<file path="src/rtl/mdio_responder.sv">
// mdio_responder: PHY-side decoder for IEEE 802.3 Clause 22 MDIO frames.
// MDC is sampled as data on clk; every MDC edge is acted on the clk after it
// is seen, so all outputs are registered and strobes are one clk wide.
//
// Register-bank handshake: RD_STB is a one-clk request qualified by ADDR;
// the bank answers with RD_DATA valid on the following clk, and RD_DATA is
// captured exactly once, one clk after RD_STB. WR_STB is a one-clk command
// qualified by ADDR and WR_DATA, which are stable while it is high and hold
// afterwards. There is no back-pressure in either direction.
module mdio_responder #(
    parameter logic [4:0] PHY_ADDR = 5'd0
) (
    input  logic        clk,
    input  logic        rst,
    input  logic        MDC,
    input  logic        MDIO_OE,
    input  logic        MDIO_OUT,
    input  logic [15:0] RD_DATA,
    output logic        MDIO_IN,
    output logic [4:0]  ADDR,
    output logic [15:0] WR_DATA,
    output logic        WR_STB,
    output logic        RD_STB,
    output logic        MDIO_DONE,
    output logic [2:0]  dbg_state
);

    typedef enum logic [2:0] {
        S_IDLE   = 3'd0,
        S_HEADER = 3'd1,
        S_TA     = 3'd2,
        S_WDATA  = 3'd3,
        S_RDATA  = 3'd4,
        S_RDONE  = 3'd5,
        S_SKIP   = 3'd6
    } state_t;

    state_t      state, state_n;
    logic        mdc_q;
    logic        rise, fall;
    logic [4:0]  bit_cnt, bit_cnt_n;   // index of the next frame bit to arrive
    logic [15:0] sr, sr_n, sr_shift;
    logic        op_rd, op_rd_n;
    logic        rd_cap;
    logic [4:0]  addr_n;
    logic [15:0] wr_data_n;
    logic        wr_stb_n, rd_stb_n, done_n, mdio_in_n;

    assign rise      = MDC & ~mdc_q;
    assign fall      = ~MDC & mdc_q;
    assign sr_shift  = {sr[14:0], MDIO_OUT};
    assign dbg_state = state;

    // State, datapath and output registers; synchronous active-low reset wins over any MDC edge.
    always_ff @(posedge clk) begin
        if (!rst) begin
            state     <= S_IDLE;
            mdc_q     <= 1'b0;
            bit_cnt   <= 5'd0;
            sr        <= 16'd0;
            op_rd     <= 1'b0;
            rd_cap    <= 1'b0;
            MDIO_IN   <= 1'b0;
            ADDR      <= 5'd0;
            WR_DATA   <= 16'd0;
            WR_STB    <= 1'b0;
            RD_STB    <= 1'b0;
            MDIO_DONE <= 1'b0;
        end else begin
            state     <= state_n;
            mdc_q     <= MDC;
            bit_cnt   <= bit_cnt_n;
            sr        <= sr_n;
            op_rd     <= op_rd_n;
            rd_cap    <= RD_STB;
            MDIO_IN   <= mdio_in_n;
            ADDR      <= addr_n;
            WR_DATA   <= wr_data_n;
            WR_STB    <= wr_stb_n;
            RD_STB    <= rd_stb_n;
            MDIO_DONE <= done_n;
        end
    end

    // Frame decode: next state, bit counter, shift register and strobes.
    always_comb begin
        state_n   = state;
        bit_cnt_n = bit_cnt;
        sr_n      = sr;
        op_rd_n   = op_rd;
        addr_n    = ADDR;
        wr_data_n = WR_DATA;
        wr_stb_n  = 1'b0;
        rd_stb_n  = 1'b0;
        done_n    = 1'b0;
        mdio_in_n = MDIO_IN;

        // Read data arrives one clk after RD_STB, always while still in TA.
        if (rd_cap) begin
            sr_n = RD_DATA;
        end

        case (state)
            S_IDLE: begin
                bit_cnt_n = 5'd0;
                mdio_in_n = 1'b0;
                if (rise && MDIO_OE) begin
                    sr_n      = sr_shift;
                    bit_cnt_n = 5'd1;
                    state_n   = S_HEADER;
                end
            end
            S_HEADER: begin
                if (rise) begin
                    if (!MDIO_OE) begin
                        bit_cnt_n = 5'd0;
                        state_n   = S_IDLE;
                    end else begin
                        sr_n      = sr_shift;
                        bit_cnt_n = bit_cnt + 5'd1;
                        if (bit_cnt == 5'd1) begin
                            if (sr_shift[1:0] != 2'b01) state_n = S_SKIP;
                        end else if (bit_cnt == 5'd3) begin
                            if (sr_shift[1:0] == 2'b10)      op_rd_n = 1'b1;
                            else if (sr_shift[1:0] == 2'b01) op_rd_n = 1'b0;
                            else                             state_n = S_SKIP;
                        end else if (bit_cnt == 5'd13) begin
                            // sr_shift[9:5] is PHYAD, sr_shift[4:0] is REGAD
                            if (sr_shift[9:5] != PHY_ADDR) begin
                                state_n = S_SKIP;
                            end else begin
                                addr_n   = sr_shift[4:0];
                                rd_stb_n = op_rd;
                                state_n  = S_TA;
                            end
                        end
                    end
                end
            end
            S_TA: begin
                if (fall) begin
                    mdio_in_n = 1'b0;
                end
                if (rise) begin
                    bit_cnt_n = bit_cnt + 5'd1;
                    if (bit_cnt == 5'd15) begin
                        state_n = op_rd ? S_RDATA : S_WDATA;
                    end
                end
            end
            S_WDATA: begin
                if (rise) begin
                    if (!MDIO_OE) begin
                        bit_cnt_n = 5'd0;
                        state_n   = S_IDLE;
                    end else begin
                        sr_n      = sr_shift;
                        bit_cnt_n = bit_cnt + 5'd1;
                        if (bit_cnt == 5'd31) begin
                            wr_data_n = sr_shift;
                            wr_stb_n  = 1'b1;
                            done_n    = 1'b1;
                            state_n   = S_IDLE;
                        end
                    end
                end
            end
            S_RDATA: begin
                // Each fall presents the next data bit, MSB first, ahead of the controller's rise.
                if (fall) begin
                    mdio_in_n = sr[15];
                    sr_n      = {sr[14:0], 1'b0};
                end
                if (rise) begin
                    bit_cnt_n = bit_cnt + 5'd1;
                    if (bit_cnt == 5'd31) begin
                        done_n  = 1'b1;
                        state_n = S_RDONE;
                    end
                end
            end
            S_RDONE: begin
                // Hold the last data bit until the fall after rise 31, then release to 0.
                if (fall) begin
                    mdio_in_n = 1'b0;
                    state_n   = S_IDLE;
                end
            end
            S_SKIP: begin
                mdio_in_n = 1'b0;
                if (rise) begin
                    bit_cnt_n = bit_cnt + 5'd1;
                    if (bit_cnt == 5'd31) state_n = S_IDLE;
                end
            end
            default: begin
                bit_cnt_n = 5'd0;
                state_n   = S_IDLE;
            end
        endcase
    end

endmodule

</file>
<file path="config.mk">
export PLATFORM = ihp-sg13g2
export DESIGN_NAME = mdio_responder
export DESIGN_NICKNAME = d
export VERILOG_FILES = /design/src/rtl/mdio_responder.sv
export SDC_FILE = /design/constraint.sdc
export NUM_CORES = 1
export LEC_CHECK = 0
export ABC_CLOCK_PERIOD_IN_PS = 1600
export BUFFER_PORTS_ARGS = -buffer_cell sg13g2_buf_2
export CAP_MARGIN = 25
export CORE_MARGIN = 20
export CORE_UTILIZATION = 36
export DETAILED_ROUTE_END_ITERATION = 10
export GPL_TIMING_DRIVEN = 0
export MAX_ROUTING_LAYER = Metal4
export PLACE_DENSITY = 0.57
export SLEW_MARGIN = 40
export SYNTH_ARGS = -nofsm -noshare
export SYNTH_HDL_FRONTEND = slang
export SYNTH_SLANG_ARGS = --single-unit
</file>
<file path="constraint.sdc">
create_clock -name clk -period 1.6 [get_ports clk]
set_clock_uncertainty 0.05 [all_clocks]
set_input_delay 0.16 -clock clk [delete_from_list [all_inputs] [get_ports clk]]
set_output_delay 0.16 -clock clk [all_outputs]
set_load 0.02 [all_outputs]
</file>
### Word level (Yosys, flattened, before mapping)

Index checks and enable logic that the tools add are counted.

| operators by class | value |
|---|---|
| eq/ne operators | 31 |
| reductions and logical operators | 17 |
| muxes and demuxes | 42 |
| bitwise gates (word level) | 13 |
| add/sub/neg operators | 1 |

Operator list:

| operator | number |
|---|---|
| two-way mux 16 bit | 5 |
| two-way mux 3 bit | 20 |
| case mux 16 bit (3 select lines) | 1 |
| case mux 3 bit (7 select lines) | 1 |
| != test 2 bit (second input constant) | 10 |
| case mux 5 bit (4 select lines) | 1 |
| two-way mux 5 bit | 3 |
| != test 5 bit (second input constant) | 3 |
| AND reduction 13 bit | 1 |
| inverter 1 bit | 11 |
| equality test 5 x 4 -> 1 bit (second input constant) | 2 |
| equality test 3 bit (second input constant) | 3 |
| two-way mux 1 bit | 9 |
| != test 2 x 1 -> 1 bit (second input constant) | 4 |
| OR reduction 8 bit | 1 |
| AND reduction 7 bit | 1 |
| equality test 3 x 2 -> 1 bit (second input constant) | 2 |
| AND reduction 3 bit | 2 |
| AND reduction 6 bit | 1 |
| OR reduction 2 bit | 3 |
| adder 5 x 1 -> 5 bit (second input constant) | 1 |
| equality test 5 x 1 -> 1 bit (second input constant) | 1 |
| equality test 5 x 2 -> 1 bit (second input constant) | 1 |
| equality test 5 bit (second input constant) | 1 |
| 15 further kinds | 16 |

| word-level totals | value |
|---|---|
| output and inout bits | 28 |
| register bits after elaboration | 52 |
| bits of input ports | 21 |

### Depth between registers and ports, before layout

Gate-level depths: netlist of run 1.

| logic depth | value |
|---|---|
| depth after elaboration | 8 |
| mapped depth | 8 |
| gate-level depth less buffers | 6 |

### Worst setup path after synthesis of run 1

Ideal clock, no wire load.

| path | value |
|---|---|
| path type | register to register |
| start | register state[1], in the netlist dbg_state[1] |
| end | register WR_DATA[0] |
| arrival | 1124 ps |
| buffers on the path | 3 |
| setup slack | 294 ps |
| period minus slack after synthesis | 1306 ps |
| library setup time | 131 ps |
| cell stages (with the launch flop) | 8 |
| cell sequence | dfrbpq_1 buf_8 buf_2 nand2_1 nor4_2 buf_8 nand2b_1 a21oi_2 |

| on the way | value |
|---|---|
| longest elaborated chain between the ends | 2 |

Ends and longest elaborated chain:

| item | RTL line | text |
|---|---|---|
| start, declared | 38 | `state_t state, state_n;` |
| start signal, assigned | 70 | `state <= state_n;` |
| equality test 3 x 2 -> 1 bit | 103 | `case (state)` |
| AND reduction 4 bit (no line) | -- |  |
| end signal, assigned | 78 | `WR_DATA <= wr_data_n;` |
| end, declared | 21 | `output logic [15:0] WR_DATA,` |

Every way passes these cells.
A chain may end at the register's enable or synchronous reset.

### Final worst setup path of run 1

| path | value |
|---|---|
| start | register bit_cnt[2] |
| end | register WR_DATA[1] |

| on the way | value |
|---|---|
| longest elaborated chain between the ends | 2 |

Ends and longest elaborated chain:

| item | RTL line | text |
|---|---|---|
| start, declared | 41 | `logic [4:0] bit_cnt, bit_cnt_n;` |
| start signal, assigned | 72 | `bit_cnt <= bit_cnt_n;` |
| equality test 5 bit | 159 | `if (bit_cnt == 5'd31) begin` |
| AND reduction 4 bit (no line) | -- |  |

Every way passes these cells.

==> results of run 1 <==
registers in the layout, indices dropped and copies added, names as in the netlist:
name       count
WR_STB         1
sr            16
mdc_q          1
op_rd          1
dbg_state      3
WR_DATA       16
MDIO_IN        1
rd_cap         1
MDIO_DONE      1
bit_cnt        5
RD_STB         1
ADDR           5
through the flow:
| step | worst slack, ns | power, uW | std cells |
|---|---|---|---|
| after floorplan | 0.294 | 1970 | 385 |
| after global placement | 0.123 | 2040 | 433 |
| after detailed placement | -0.318 | 2050 | 451 |
| after CTS | 0.0150 | 2560 | 467 |
| after global routing | 0.00813 | 2650 | 469 |
| final | 0.0882 | 2550 | 469 |
area by class of cell:
cell class | instances | area share (%)
buffer | 21 | 3.78
sequential | 52 | 39.7
inverter | 9 | 0.762
multi-input combinational | 251 | 37.8
tie | 52 | 5.87
timing repair buffer | 71 | 9.74
clock buffer | 9 | 2.03
clock inverter | 4 | 0.339
layer usage:
layer | wire length [um] | track usage (%) | vias up
Metal1 | - | - | 1384
Metal2 | 5590 | 14.2 | 1187
Metal3 | 5240 | 9.97 | 51
Metal4 | 244 | 0 | 0
Metal5 | 0 | - | -
cells in the mapped netlist (6+ instances only):
cell             number
sg13g2_nand2_2       12
sg13g2_a21oi_2       10
sg13g2_nor3_1         6
sg13g2_buf_1         11
sg13g2_a22oi_1        8
sg13g2_nand2b_1      21
sg13g2_o21ai_1       17
sg13g2_inv_1          9
sg13g2_nor2_1        44
sg13g2_a21oi_1       46
sg13g2_and2_1        12
sg13g2_nand2_1       16
sg13g2_nor2b_1       23
sg13g2_dfrbpq_1      52
power by group through the flow:
| stage | combinational, uW | sequential, uW | clock, uW |
|---|---|---|---|
| 6_report | 251 | 1780 | 513 |
| 3_5_place_dp | 239 | 1810 | 0 |
| 4_1_cts | 243 | 1780 | 538 |
| 3_3_place_gp | 229 | 1810 | 0 |
| 5_1_grt | 279 | 1780 | 587 |
| 2_1_floorplan | 159 | 1810 | 0 |
how the worst max path moves through the flow:
stage	startpoint	end	slack (ns)	cells after the start
finish	bit_cnt[2]	WR_DATA[1]	0.09	10
global route	bit_cnt[2]	WR_DATA[9]	0.008	10
CTS	bit_cnt[2]	WR_DATA[4]	0.02	9
detailed placement	bit_cnt[2]	WR_DATA[15]	-0.32	8
global placement	dbg_state[2]	sr[12]	0.12	7
floorplan	dbg_state[1]	WR_DATA[0]	0.29	7
logic make-up after synthesis:
kind of cell	after synthesis	synth area share (%)
simple gates	158	26.9
compound gates	85	16.3
flops	52	48.5
buf+inv	30	5.57
mux	5	1.73
xor+xnor	3	0.830
other cells	1	0.138
what timing repair did:
action                                  4_1_cts  5_1_grt
resized for setup                             9        6
pin swaps                                     2        2
setup buffers                                 3        2
endpoints found under the setup margin       29       34
cloned                                        0        0
worst max-delay path, stage by stage (launching register included):
cell	delay (ns)
sg13g2_dfrbpq_1	0.20
sg13g2_buf_8	0.07
sg13g2_buf_1	0.16
sg13g2_nand4_1	0.12
sg13g2_buf_2	0.11
sg13g2_nor4_2	0.14
sg13g2_buf_2	0.16
sg13g2_buf_8	0.08
sg13g2_buf_2	0.13
sg13g2_nand2b_1	0.11
sg13g2_a21oi_2	0.05
==> results.md, run 1 <==
Clocking:
- The number of buffers on the longest clock path is 2.
- The number of buffers inserted during clock tree synthesis is 9.
- The number of levels the H-tree was split into is 3.
- The tree is rooted in a sg13g2_buf_4.
- Clock-pin slew was measured on the worst setup and hold paths at approximately 0.060 ns.
- TritonCTS built the clock tree.
- The clock sink count is 52.
- The cts-stage hold buffer count is 0.
- The later-pin clock latency in the skew report is 0.24 ns.

Finish:
- The total area of multi-input combinational cells is about 2400 um2.
- In the layout the commonest cells are sg13g2_buf_2 (62), sg13g2_tiehi (52), sg13g2_dfrbpq_1 (51).
- Compared with the post-synthesis result, the final layout area differs by 22.4%.
- The area of all sequential standard cells is 2550 um2.
- The post-route netlist has a little under a quarter of its cells at a drive strength greater than 1.
- In the final design database the tool counted around 500 nets.
- The final non-filler cell area is between 6000 and 7000 um2.
- The most common library cell in the layout ignoring fill and taps is sg13g2_buf_2.
- Cells fill around 46% of the core in the end.
- The repair_antennas step left the layout with diodes totalling 0.
- The total of fill cells in the finished design is 898.

STA:
- The max-fanout violation count is 0.
- The final count of pins violating max slew was 0.
- The final critical path time including I/O delays and setup is roughly 1.5 ns.
- The final clock period utilization by the worst path is 94.5%.
- Setup repair after global routing left no endpoint under its margin.
- The transition time at the pin with the least slew margin is between 0.2 and 0.3 ns.
- The number of hold violations in the final report is 0.
- Derived from the worst setup path, the maximum achievable clock frequency is ~660 MHz.
- The worst pin sits at a relative slew slack of approximately 88%.
- The smallest hold slack is around 0.033 ns.
- The sum of negative setup slack is 0 ns.
- The count of endpoints failing setup in the final report is 0.

Logic synthesis:
- The largest total area in the synthesized netlist belongs to sg13g2_dfrbpq_1.
- For this run, the number of Yosys warnings is 1.
- The synthesized netlist cell count is 334.
- The area share of the leading cell type in the synthesized netlist is 48.5%.
- The distinct cell type count of the synthesized netlist is 31.
- The post-synthesis cell area is between 5000 and 6000 um2.
- The per-instance average area after synthesis is around 16 um2.
- Counting flops and latches in the post-synthesis netlist gives 52.
- The share of the Yosys chip area taken by registers is about half.
- The dominant register cell in the synthesized netlist is sg13g2_dfrbpq_1.
- Ranked by total cell area, the synthesized netlist is headed by sg13g2_dfrbpq_1 (49%), sg13g2_a21oi_1 (8.0%), sg13g2_nor2_1 (6.1%), sg13g2_nor2b_1 (4.0%), sg13g2_nand2b_1 (3.6%).

Routing:
- The count of nets left with antenna violations once routing finished came out at 0.
- The length of the first detailed-routing pass in iterations is 4.
- The wire length after detailed routing is 11100 um.
- The post-detailed-route via-to-cell ratio is approximately 5.6.
- The detailed router placed between 2000 and 3000 vias in this run.
- For this run, design rule violations remaining after detail routing come to 0.
- In this run, the number of DRC markers left after iteration 0 of detailed routing was roughly 140.
- The average detailed-routed wire length per instance is roughly 24 um.

Setup path:
- In this run the critical register-to-register path is captured at WR_DATA[1].
- The data arrival time of the worst path is 1.58 ns.
- STA classifies the critical path startpoint as a flip-flop.
- Of all nets on the critical path, the largest fanout is 8.
- STA puts the critical path data required time at 1.66 ns.
- The type of element capturing the critical path is a flip-flop.
- The critical path class is flip-flop to flip-flop.
- The worst register-to-register path begins at bit_cnt[2].
- The reg-to-reg setup timing slack is 0.09 ns.
- The number of cells on the worst reg-to-reg path is 10.

Global route:
- Entering global routing, the biggest net connects 9 pins.
- The via count of the first global-routing pass came to approximately 2700.
- The overall overflow remaining after global route is 0.
- The first global-routing pass estimated around 17000 um of wire.
- The overall global routing resource usage is roughly 8.2%.
- The initial antenna violation count is 0.

Power and ir drop:
- Combinational logic is responsible for 9.8% of the overall power.
- In this run the power density over the cells is between 300 and 400 nW/um2.
- The internal power of the cells is 2080 uW.
- The analysis attributes to net switching a power of 467 uW.
- Per report_power, the clock group accounts for roughly 20% of the total.
- In this run the static leakage power is between 0.4 and 0.5 uW.
- The share of power burned in registers is 70.0%.
- Net switching is 18.3% of the power.
- The worst-case IR drop observed on VDD is around 0.0049 V.

Floorplan:
- The floorplan step set the die height to between 150 and 200 um.
- The overall die area is 25800 um2.
- The I/O pin total is 49.
- The horizontal die dimension is between 150 and 200 um.
- The initial utilization of the core area, before any placement, comes to 37.2%.
- The site row count is 31.
- For this floorplan the total number of well-tap instances is 0.
- The area inside the core boundary is between 10000 and 15000 um2.

Outcome:
- The run finished with clean final reports.

Hold path:
- The startpoint identified for the worst hold timing path is MDC.
- The path with the worst hold slack has its endpoint at mdc_q.
- The number of instances on the worst hold path is 2.
- The path class of the tightest hold or removal check is input pin to flip-flop.

Placed design:
- The routability congestion estimate is approximately 0.60.
- The placement-stage cell area is ~6200 um2.
- The number of buffers inserted by port buffering is 48.
- After legalization and detailed placement, the total HPWL measured a little under 9000 um.

Job:
- Across the run, the number of max-cap violations was 0.
Power figures use the tool's default switching activity.
==> inputs of run 2 (changes only) <==
Settings changed: CORE_UTILIZATION 36 to 25, PLACE_DENSITY 0.57 to 0.43.
==> run 2 against run 1 <==
  * Global-route usage down 1.3 points
  * Final cell count up 0.21%
  * Critical path depth up 1
  * Fmax up 2.8%
  * Clock-buffer cell count unchanged
  * Via count down 1.6%
  * Combinational power up 2%
==> results.md, run 2 (synthesis results as in run 1) <==
Global route:
- The wire length of the first global-routing pass is 18800 um (+8.1%).
- The via count of the first global-routing pass was 2718 (+1.5%).
- The overall overflow remaining after global route is 0 (unchanged).
- The initial antenna violation count is 0 (unchanged).
- The largest net degree at the start of global routing is 9 (unchanged).
- The overall global routing resource usage is 6.91% (-1.3 points).

Finish:
- The largest registers in the layout are WR_DATA (16), sr (16).
- The total of fill cells in the finished design is 1420 (+58%).
- In the layout the commonest cells are sg13g2_buf_2 (63), sg13g2_tiehi (52), sg13g2_dfrbpq_1 (51).
- The most common library cell in the layout ignoring fill and taps is sg13g2_buf_2.
- The number of nets in the finished design is 489 (+0.20%).
- The ratio of cells with drive above 1 in the final layout is 23.2% (+0.16 points).
- The count of placed standard cells in the final layout, fillers left out came to 470 (+0.21%).
- The antenna cell count is 0 (unchanged).
- The final cell utilization of the core is 32.3% (-13 points).
- From synthesis to final layout, the design area changed by 24.3%.

Routing:
- The length of the first detailed-routing pass in iterations was 4 (unchanged).
- The post-detailed-route via-to-cell ratio came to 5.49 (-1.8%).
- The via count of the routed design is 2580 (-1.6%).
- The remaining antenna violation count came to 0 (unchanged).
- The initial detailed-routing violation count is 112 (-22%).
- The Metal4 wire length was 256 um (+4.9%).
- The Metal2 wire length is 6680 um (+19%).
- The Metal3 layer wire length in the routed design is 5310 um (+1.4%).
- The count of unresolved DRC violations after routing is 0 (unchanged).
- The average detailed-routed wire length per instance is 26.0 um (+10%).
- The wire length after detailed routing is 12200 um (+11%).

Setup path:
- The worst setup path is captured at a flip-flop.
- STA classifies the critical path startpoint as a flip-flop.
- The required time at the endpoint of the critical path was 1.60 ns (-0.06 ns).
- The critical path in this run is classified as flip-flop to flip-flop.
- The data arrival time of the worst path was 1.47 ns (-0.11 ns).
- The reg-to-reg setup timing slack was 0.13 ns (+0.04 ns).
- The largest fanout on the critical path is 8 (unchanged).

Clocking:
- The clock sink count was 52 (unchanged).
- The number of levels the H-tree was split into is 3 (unchanged).
- In this run the clock root is driven by a sg13g2_buf_8.
- The cts-stage hold buffer count is 0 (unchanged).
- The number of buffers inserted during clock tree synthesis is 9 (unchanged).
- TritonCTS built the clock tree.
- The number of buffers on the longest clock path came to 2 (unchanged).
- The CTS clock-pin slew for the worst setup and hold paths is 0.03 ns (-0.03 ns).
- The later-pin clock latency in the skew report is 0.18 ns (-0.06 ns).

Placed design:
- The half-perimeter wire length after detailed placement is 9640 um (+11%).
- The routability congestion estimate is 0.604 (+0.20%).
- The cell total after placement was 451 (unchanged).
- The number of buffers inserted by port buffering is 48 (unchanged).

Power and ir drop:
- The leakage component of the power came to 0.867 uW (+74%).
- The areal power density over the cells is 432 nW/um2 (+8.9%).
- The worst supply voltage drop on vdd was 0.00596 V (+21%).

STA:
- The smallest hold slack is 0.100 ns (+0.0678 ns).
- The final count of pins violating max slew came to 0 (unchanged).
- The transition time at the pin with the least slew margin came to 0.302 ns (+0.00291 ns).
- The max-fanout violation count is 0 (unchanged).
- The final critical path time including I/O delays and setup came to 1.47 ns (-0.0410 ns).
- The count of endpoints failing setup in the final report is 0 (unchanged).
- The top achievable clock speed was 680 MHz (+2.8%).
- Setup repair after global routing left no endpoint under its margin.
- The worst relative slew slack is 87.9% (-0.12 points).
- The number of hold violations in the final report came to 0 (unchanged).
- The final clock period utilization by the worst path is 91.9% (-2.6 points).

Hold path:
- The worst hold-check path type is input pin to flip-flop.

Floorplan:
- The I/O pin total came to 49 (unchanged).
- The site row count was 37 (+19%).
- The inserted tap cell count came to 0 (unchanged).
- The horizontal die dimension is 185 um (+15%).
- The overall die area came to 34200 um2 (+32%).
- The initial cell density of the core is 26.0% (-11 points).
- The area inside the core boundary is 20200 um2 (+43%).
- The die extent in y is 185 um (+15%).

Outcome:
- The flow ran to the end, and the final reports show no timing, DRC or antenna violations.

Job:
- The max-cap check violation count is 0 (unchanged).
[run 2: changes by cell type in the layout (fill, tap and decap cells not counted), sizes merged]
| cell | change |
|---|---|
| buf | +1 |
[run 2: final cells by class]
cell class / instances / area (um2) / area share, %
clock buffers: 9 / 212 / 3.25
plain buffers: 21 / 243 / 3.73
inverters: 9 / 49.0 / 0.751
multi-input cells: 251 / 2430 / 37.2
flip-flops and latches: 52 / 2550 / 39.1
repair buffers: 72 / 644 / 9.87
clock inverters: 4 / 21.8 / 0.334
tie cells: 52 / 377 / 5.78
[run 2: worst paths after layout]
| path | startpoint | to | cells past startpoint |
|---|---|---|---|
| setup / recovery | dbg_state[1] | WR_DATA[7] | 11 |
| hold / removal | MDC | mdc_q | 2 |
| setup reg to reg | dbg_state[1] | WR_DATA[7] | 11 |
| hold reg to reg | RD_STB | rd_cap | 1 |
[run 2: stage by stage]
stage / worst slack, ns / TNS [ns] / cell area [um2] / total power, uW
2_1_floorplan: 0.294 / 0 / 5620 / 1970
3_3_place_gp: 0.0678 / 0 / 6050 / 2040
3_5_place_dp: -0.345 / -5.66 / 6190 / 2060
4_1_cts: 0.000952 / 0 / 6480 / 2850
5_1_grt: 0.0296 / 0 / 6530 / 2930
6_report: 0.129 / 0 / 6530 / 2820
[run 2: report_power, final]
group,internal [uW],switching (uW)
Clock,422,347
Combinational,95.6,159
Sequential,1780,15.4
[run 2: metal layers]
metal   global-route usage, %  up-vias  share of wire (%)
Metal1                      -     1391                  -
Metal2                   12.7     1157                 55
Metal3                   7.76       32                 43
Metal4                      0        0                2.1
Metal5                      -        -                  0
[run 2: worst max-delay path, cell delays in order (launching register included)]
cell,delay (ns)
sg13g2_dfrbpq_1,0.20
sg13g2_buf_8,0.09
sg13g2_buf_2,0.09
sg13g2_buf_2,0.13
sg13g2_nand2_2,0.10
sg13g2_nor4_2,0.10
sg13g2_buf_2,0.14
sg13g2_buf_8,0.09
sg13g2_buf_8,0.07
sg13g2_buf_2,0.11
sg13g2_nand2b_1,0.10
sg13g2_a21oi_1,0.06
[run 2: what timing repair did]
item,CTS,global route
setup buffers,4,2
pin swaps,2,1
endpoints found under the setup margin,30,29
resized for setup,7,8
==> inputs of run 3 (changes only) <==
Settings changed: ABC_AREA set to 1, PLACE_DENSITY 0.43 to 0.44.
==> run 3 against run 2 <==
  * Clock-buffer cell count is the same
  * First-iteration DRC count shrank 8.9%
  * Final area shrank 4.3%
  * Power grew 24%
  * Critical path depth shrank 1
  * Setup slack gained 0.023 ns
  * Synthesized cell count grew 6.9%
  * Clock power shrank 0.6%
  * Combinational power grew to 2.9 times the previous value
  * Critical path type unchanged
  * Highest routed layer unchanged
==> results.md, run 3 <==
Routing:
- The Metal3 layer wire length in the routed design came to 5120 um (-3.7%).
- The Metal4 wire length was 276 um (+7.8%).
- The initial detailed-routing violation count is 102 (-8.9%).
- The count of unresolved DRC violations after routing is 0 (unchanged).
- The length of the first detailed-routing pass in iterations is 4 (unchanged).
- The via count of the routed design was 2540 (-1.6%).
- The average detailed-routed wire length per instance is 22.1 um (-15%).
- The post-detailed-route via-to-cell ratio is 5.25 (-4.4%).
- The Metal2 wire length is 5300 um (-21%).
- The remaining antenna violation count came to 0 (unchanged).
- The wire length after detailed routing is 10700 um (-13%).

STA:
- The max-fanout violation count is 0 (unchanged).
- The number of hold violations in the final report came to 0 (unchanged).
- The sum of negative setup slack is 0 ns (unchanged).
- The final clock period utilization by the worst path is 90.5% (-1.4 points).
- The top achievable clock speed came to 691 MHz (+1.6%).
- The transition time at the pin with the least slew margin is 0.204 ns (-0.0983 ns).
- The final critical path time including I/O delays and setup is 1.45 ns (-0.0230 ns).
- The final count of pins violating max slew is 0 (unchanged).
- Setup repair after global routing left no endpoint under its margin.
- The count of endpoints failing setup in the final report is 0 (unchanged).
- The worst relative slew slack is 91.9% (+3.9 points).

Global route:
- The layer carrying the most global-route usage is Metal2.
- The Metal2 track utilization from global routing came to 10.6% (-2.1 points).
- The initial antenna violation count is 0 (unchanged).
- The overall overflow remaining after global route came to 0 (unchanged).
- The overall global routing resource usage is 6.16% (-0.75 points).
- The via count of the first global-routing pass is 2641 (-2.8%).
- The wire length of the first global-routing pass is 16700 um (-11%).
- The largest net degree at the start of global routing came to 9 (unchanged).
- The Metal4 track demand over resource is 0% (unchanged).
- The fraction of Metal3 tracks used by global routing is 7.45% (-0.31 points).

Finish:
- The total of fill cells in the finished design is 1407 (-0.92%).
- The ratio of cells with drive above 1 in the final layout is 17.4% (-5.8 points).
- The total area of multi-input combinational cells was 1990 um2 (-18%).
- The area of all sequential standard cells is 2550 um2 (unchanged).
- In the final layout, the registers with the most flip-flops are WR_DATA (16), sr (16).
- In the layout the commonest cells are sg13g2_o21ai_1 (58), sg13g2_inv_1 (56), sg13g2_nand2_1 (56).
- The number of nets in the finished design is 503 (+2.9%).
- Leaving out fill and tap cells, the most frequent cell in the layout is sg13g2_o21ai_1.
- The area growth from synthesis to layout is 22.7%.
- The antenna cell count is 0 (unchanged).
- The count of placed standard cells in the final layout, fillers left out is 484 (+3.0%).

Power and ir drop:
- The clock share of power was 22.0% (-5.3 points).
- The leakage component of the power came to 0.865 uW (-0.25%).
- The areal power density over the cells was 558 nW/um2 (+29%).
- The share of power burned in registers is 56.9% (-6.7 points).
- The internal power of the cells is 2620 uW (+14%).
- The switching power total is 861 uW (+65%).
- The worst supply voltage drop on vdd is 0.00836 V (+40%).
- The power share of the combinational group was 21.1% (+12 points).
- The net switching share of the total power is 24.7% (+6.2 points).

Outcome:
- The run finished with clean final reports.

Setup path:
- The type of element capturing the critical path is a flip-flop.
- The worst setup path is launched from a flip-flop.
- The worst reg-to-reg path cell count came to 10 (-1).
- The critical path class is flip-flop to flip-flop.
- The required time at the endpoint of the critical path was 1.60 ns (about the same).
- The startpoint of the lowest-slack register-to-register path is bit_cnt[1].
- The end point of the critical path is WR_DATA[15].
- The timing startpoint of the critical path is bit_cnt[1].
- The data arrival time of the worst path is 1.45 ns (-0.02 ns).
- The capture point of the worst reg-to-reg path is WR_DATA[15].
- The reg-to-reg setup timing slack came to 0.15 ns (+0.02 ns).
- The largest fanout on the critical path is 8 (unchanged).

Logic synthesis:
- After synthesis, the cell types taking the most area are sg13g2_dfrbpq_1 (50%), sg13g2_o21ai_1 (10%), sg13g2_a21oi_1 (8.2%), sg13g2_nand2_1 (8.0%), sg13g2_inv_1 (5.6%).
- The distinct cell type count of the synthesized netlist is 26 (-16%).
- The synthesized netlist cell count is 357 (+6.9%).
- The warning count from the yosys run came to 1 (unchanged).
- The most numerous cell in the Yosys netlist is sg13g2_o21ai_1.
- The post-synthesis cell area was 5090 um2 (-3.0%).
- The area share of the leading cell type in the synthesized netlist came to 50.0% (+1.5 points).
- The synthesized design spends more area on one cell type than any other, namely sg13g2_dfrbpq_1.
- After synthesis, the most frequently instantiated cells are sg13g2_o21ai_1 (58), sg13g2_nand2_1 (56), sg13g2_dfrbpq_1 (52), sg13g2_inv_1 (52), sg13g2_a21oi_1 (46).
- The dominant register cell in the synthesized netlist is sg13g2_dfrbpq_1.
- The register bit count reported by yosys is 52 (unchanged).
- The per-instance average area after synthesis is 14.3 um2 (-9.2%).
- The register area share after synthesis came to 50.0% (+1.5 points).

Placed design:
- The number of buffers inserted by port buffering came to 47 (-2.1%).
- The routability congestion estimate came to 0.590 (-2.3%).
- The cell total after placement is 471 (+4.4%).
- The half-perimeter wire length after detailed placement came to 8740 um (-9.3%).

Floorplan:
- The die extent in y came to 183 um (-1.2%).
- The overall die area is 33400 um2 (-2.3%).
- The site row count was 37 (unchanged).
- The inserted tap cell count is 0 (unchanged).
- The horizontal die dimension is 183 um (-1.2%).
- The I/O pin total is 49 (unchanged).
- The area inside the core boundary is 19900 um2 (-1.3%).
- The initial cell density of the core is 25.5% (-0.43 points).

Clocking:
- The later-pin clock latency in the skew report is 0.18 ns (about the same).
- CTS placed an instance of sg13g2_buf_8 at the clock tree root.
- The TritonCTS clock tree is built.
- The number of levels the H-tree was split into was 3 (unchanged).
- The CTS clock-pin slew for the worst setup and hold paths is 0.03 ns (about the same).
- The number of buffers on the longest clock path is 2 (unchanged).
- The clock sink count is 52 (unchanged).
- The number of buffers inserted during clock tree synthesis is 9 (unchanged).
- The number of setup buffers added after CTS came to 0 (-4).

Job:
- The max-cap check violation count is 0 (unchanged).

Hold path:
- The worst hold-check path type is input pin to flip-flop.
- The start point of the worst hold path is MDC.
==> run 3: changes by cell type in the layout (fill, tap and decap cells not counted), moves of 5 or more <==
cell,change
sg13g2_o21ai_1,+41
sg13g2_nor2_1,-22
sg13g2_inv_1,+43
sg13g2_nand2_1,+41
sg13g2_buf_2,-14
sg13g2_a21oi_2,-11
sg13g2_mux2_1,-5
sg13g2_nand2_2,-8
sg13g2_inv_2,+5
sg13g2_nand2b_1,-19
sg13g2_nor2b_1,-15
sg13g2_nor2_2,+6
sg13g2_and2_1,-11
==> run 3: worst min-delay path by stage <==
| stage | slack [ns] | end | cells after the start |
|---|---|---|---|
| 2_1_floorplan | 0.19 | mdc_q | 2 |
| 3_3_place_gp | 0.21 | rd_cap | 2 |
| 3_5_place_dp | 0.22 | rd_cap | 2 |
| 4_1_cts | 0.08 | mdc_q | 3 |
| 5_1_grt | 0.1 | mdc_q | 3 |
| 6_report | 0.09 | mdc_q | 3 |
==> run 3: metrics by stage <==
step	setup WS (ns)	total power, uW	util [%]	cell area (um2)	hold WS, ns
after global placement	0.305	2720	29.5	5890	0.212
after detailed placement	0.0678	2730	30.1	6010	0.216
after CTS	0.0443	3520	31.3	6240	0.0790
after global routing	0.0000706	3680	31.3	6250	0.0981
final	0.152	3480	31.3	6250	0.0893
after floorplan	0.473	2530	-	5460	0.189
==> run 3: what timing repair did <==
item | 4_1_cts | 5_1_grt
hold buffers | 0 | 0
endpoints found under the setup margin | 0 | 21
resized for setup | 0 | 3
==> run 3: per-layer routing <==
metal / vias up / share of wire [%]
Metal3: 36 / 48
Metal4: 0 / 2.6
Metal1: 1386 / -
Metal2: 1118 / 50
Metal5: - / 0
==> run 3: logic make-up (layout without fill, tap and decap cells) <==
logic type      Yosys count  after routing  share of synthesized area [%]
flops                    52             52                           50.0
compound gates          109            109                           19.6
other cells               1             52                          0.143
xor+xnor                  2              2                          0.570
buf+inv                  75            151                           10.8
simple gates            118            118                           18.8
==> run 3: layout make-up <==
cell class	instances	share of cell area (%)
Inverter	58	5.29
Tie cell	52	6.04
Buffer	17	3.54
Timing Repair Buffer	63	8.71
Clock buffer	9	3.40
Multi-Input combinational cell	229	31.9
Sequential cell	52	40.8
Clock inverter	4	0.349
==> run 3: power by group through the flow <==
stage / sequential [uW] / combinational [uW] / clock (uW)
floorplan: 2010 / 517 / 0
global placement: 2010 / 706 / 0
detailed placement: 2000 / 731 / 0
CTS: 1980 / 735 / 804
global route: 1990 / 833 / 854
finish: 1980 / 736 / 765
==> run 3: critical path, stage by stage, from the launching register on <==
cell and delay [ns]:
sg13g2_dfrbpq_1 0.22, sg13g2_nand2_2 0.11, sg13g2_nor2_2 0.13, sg13g2_nand2_2 0.12
sg13g2_inv_2 0.05, sg13g2_nand3_1 0.09, sg13g2_buf_4 0.12, sg13g2_buf_8 0.08
sg13g2_buf_1 0.16, sg13g2_o21ai_1 0.15, sg13g2_a21oi_1 0.06
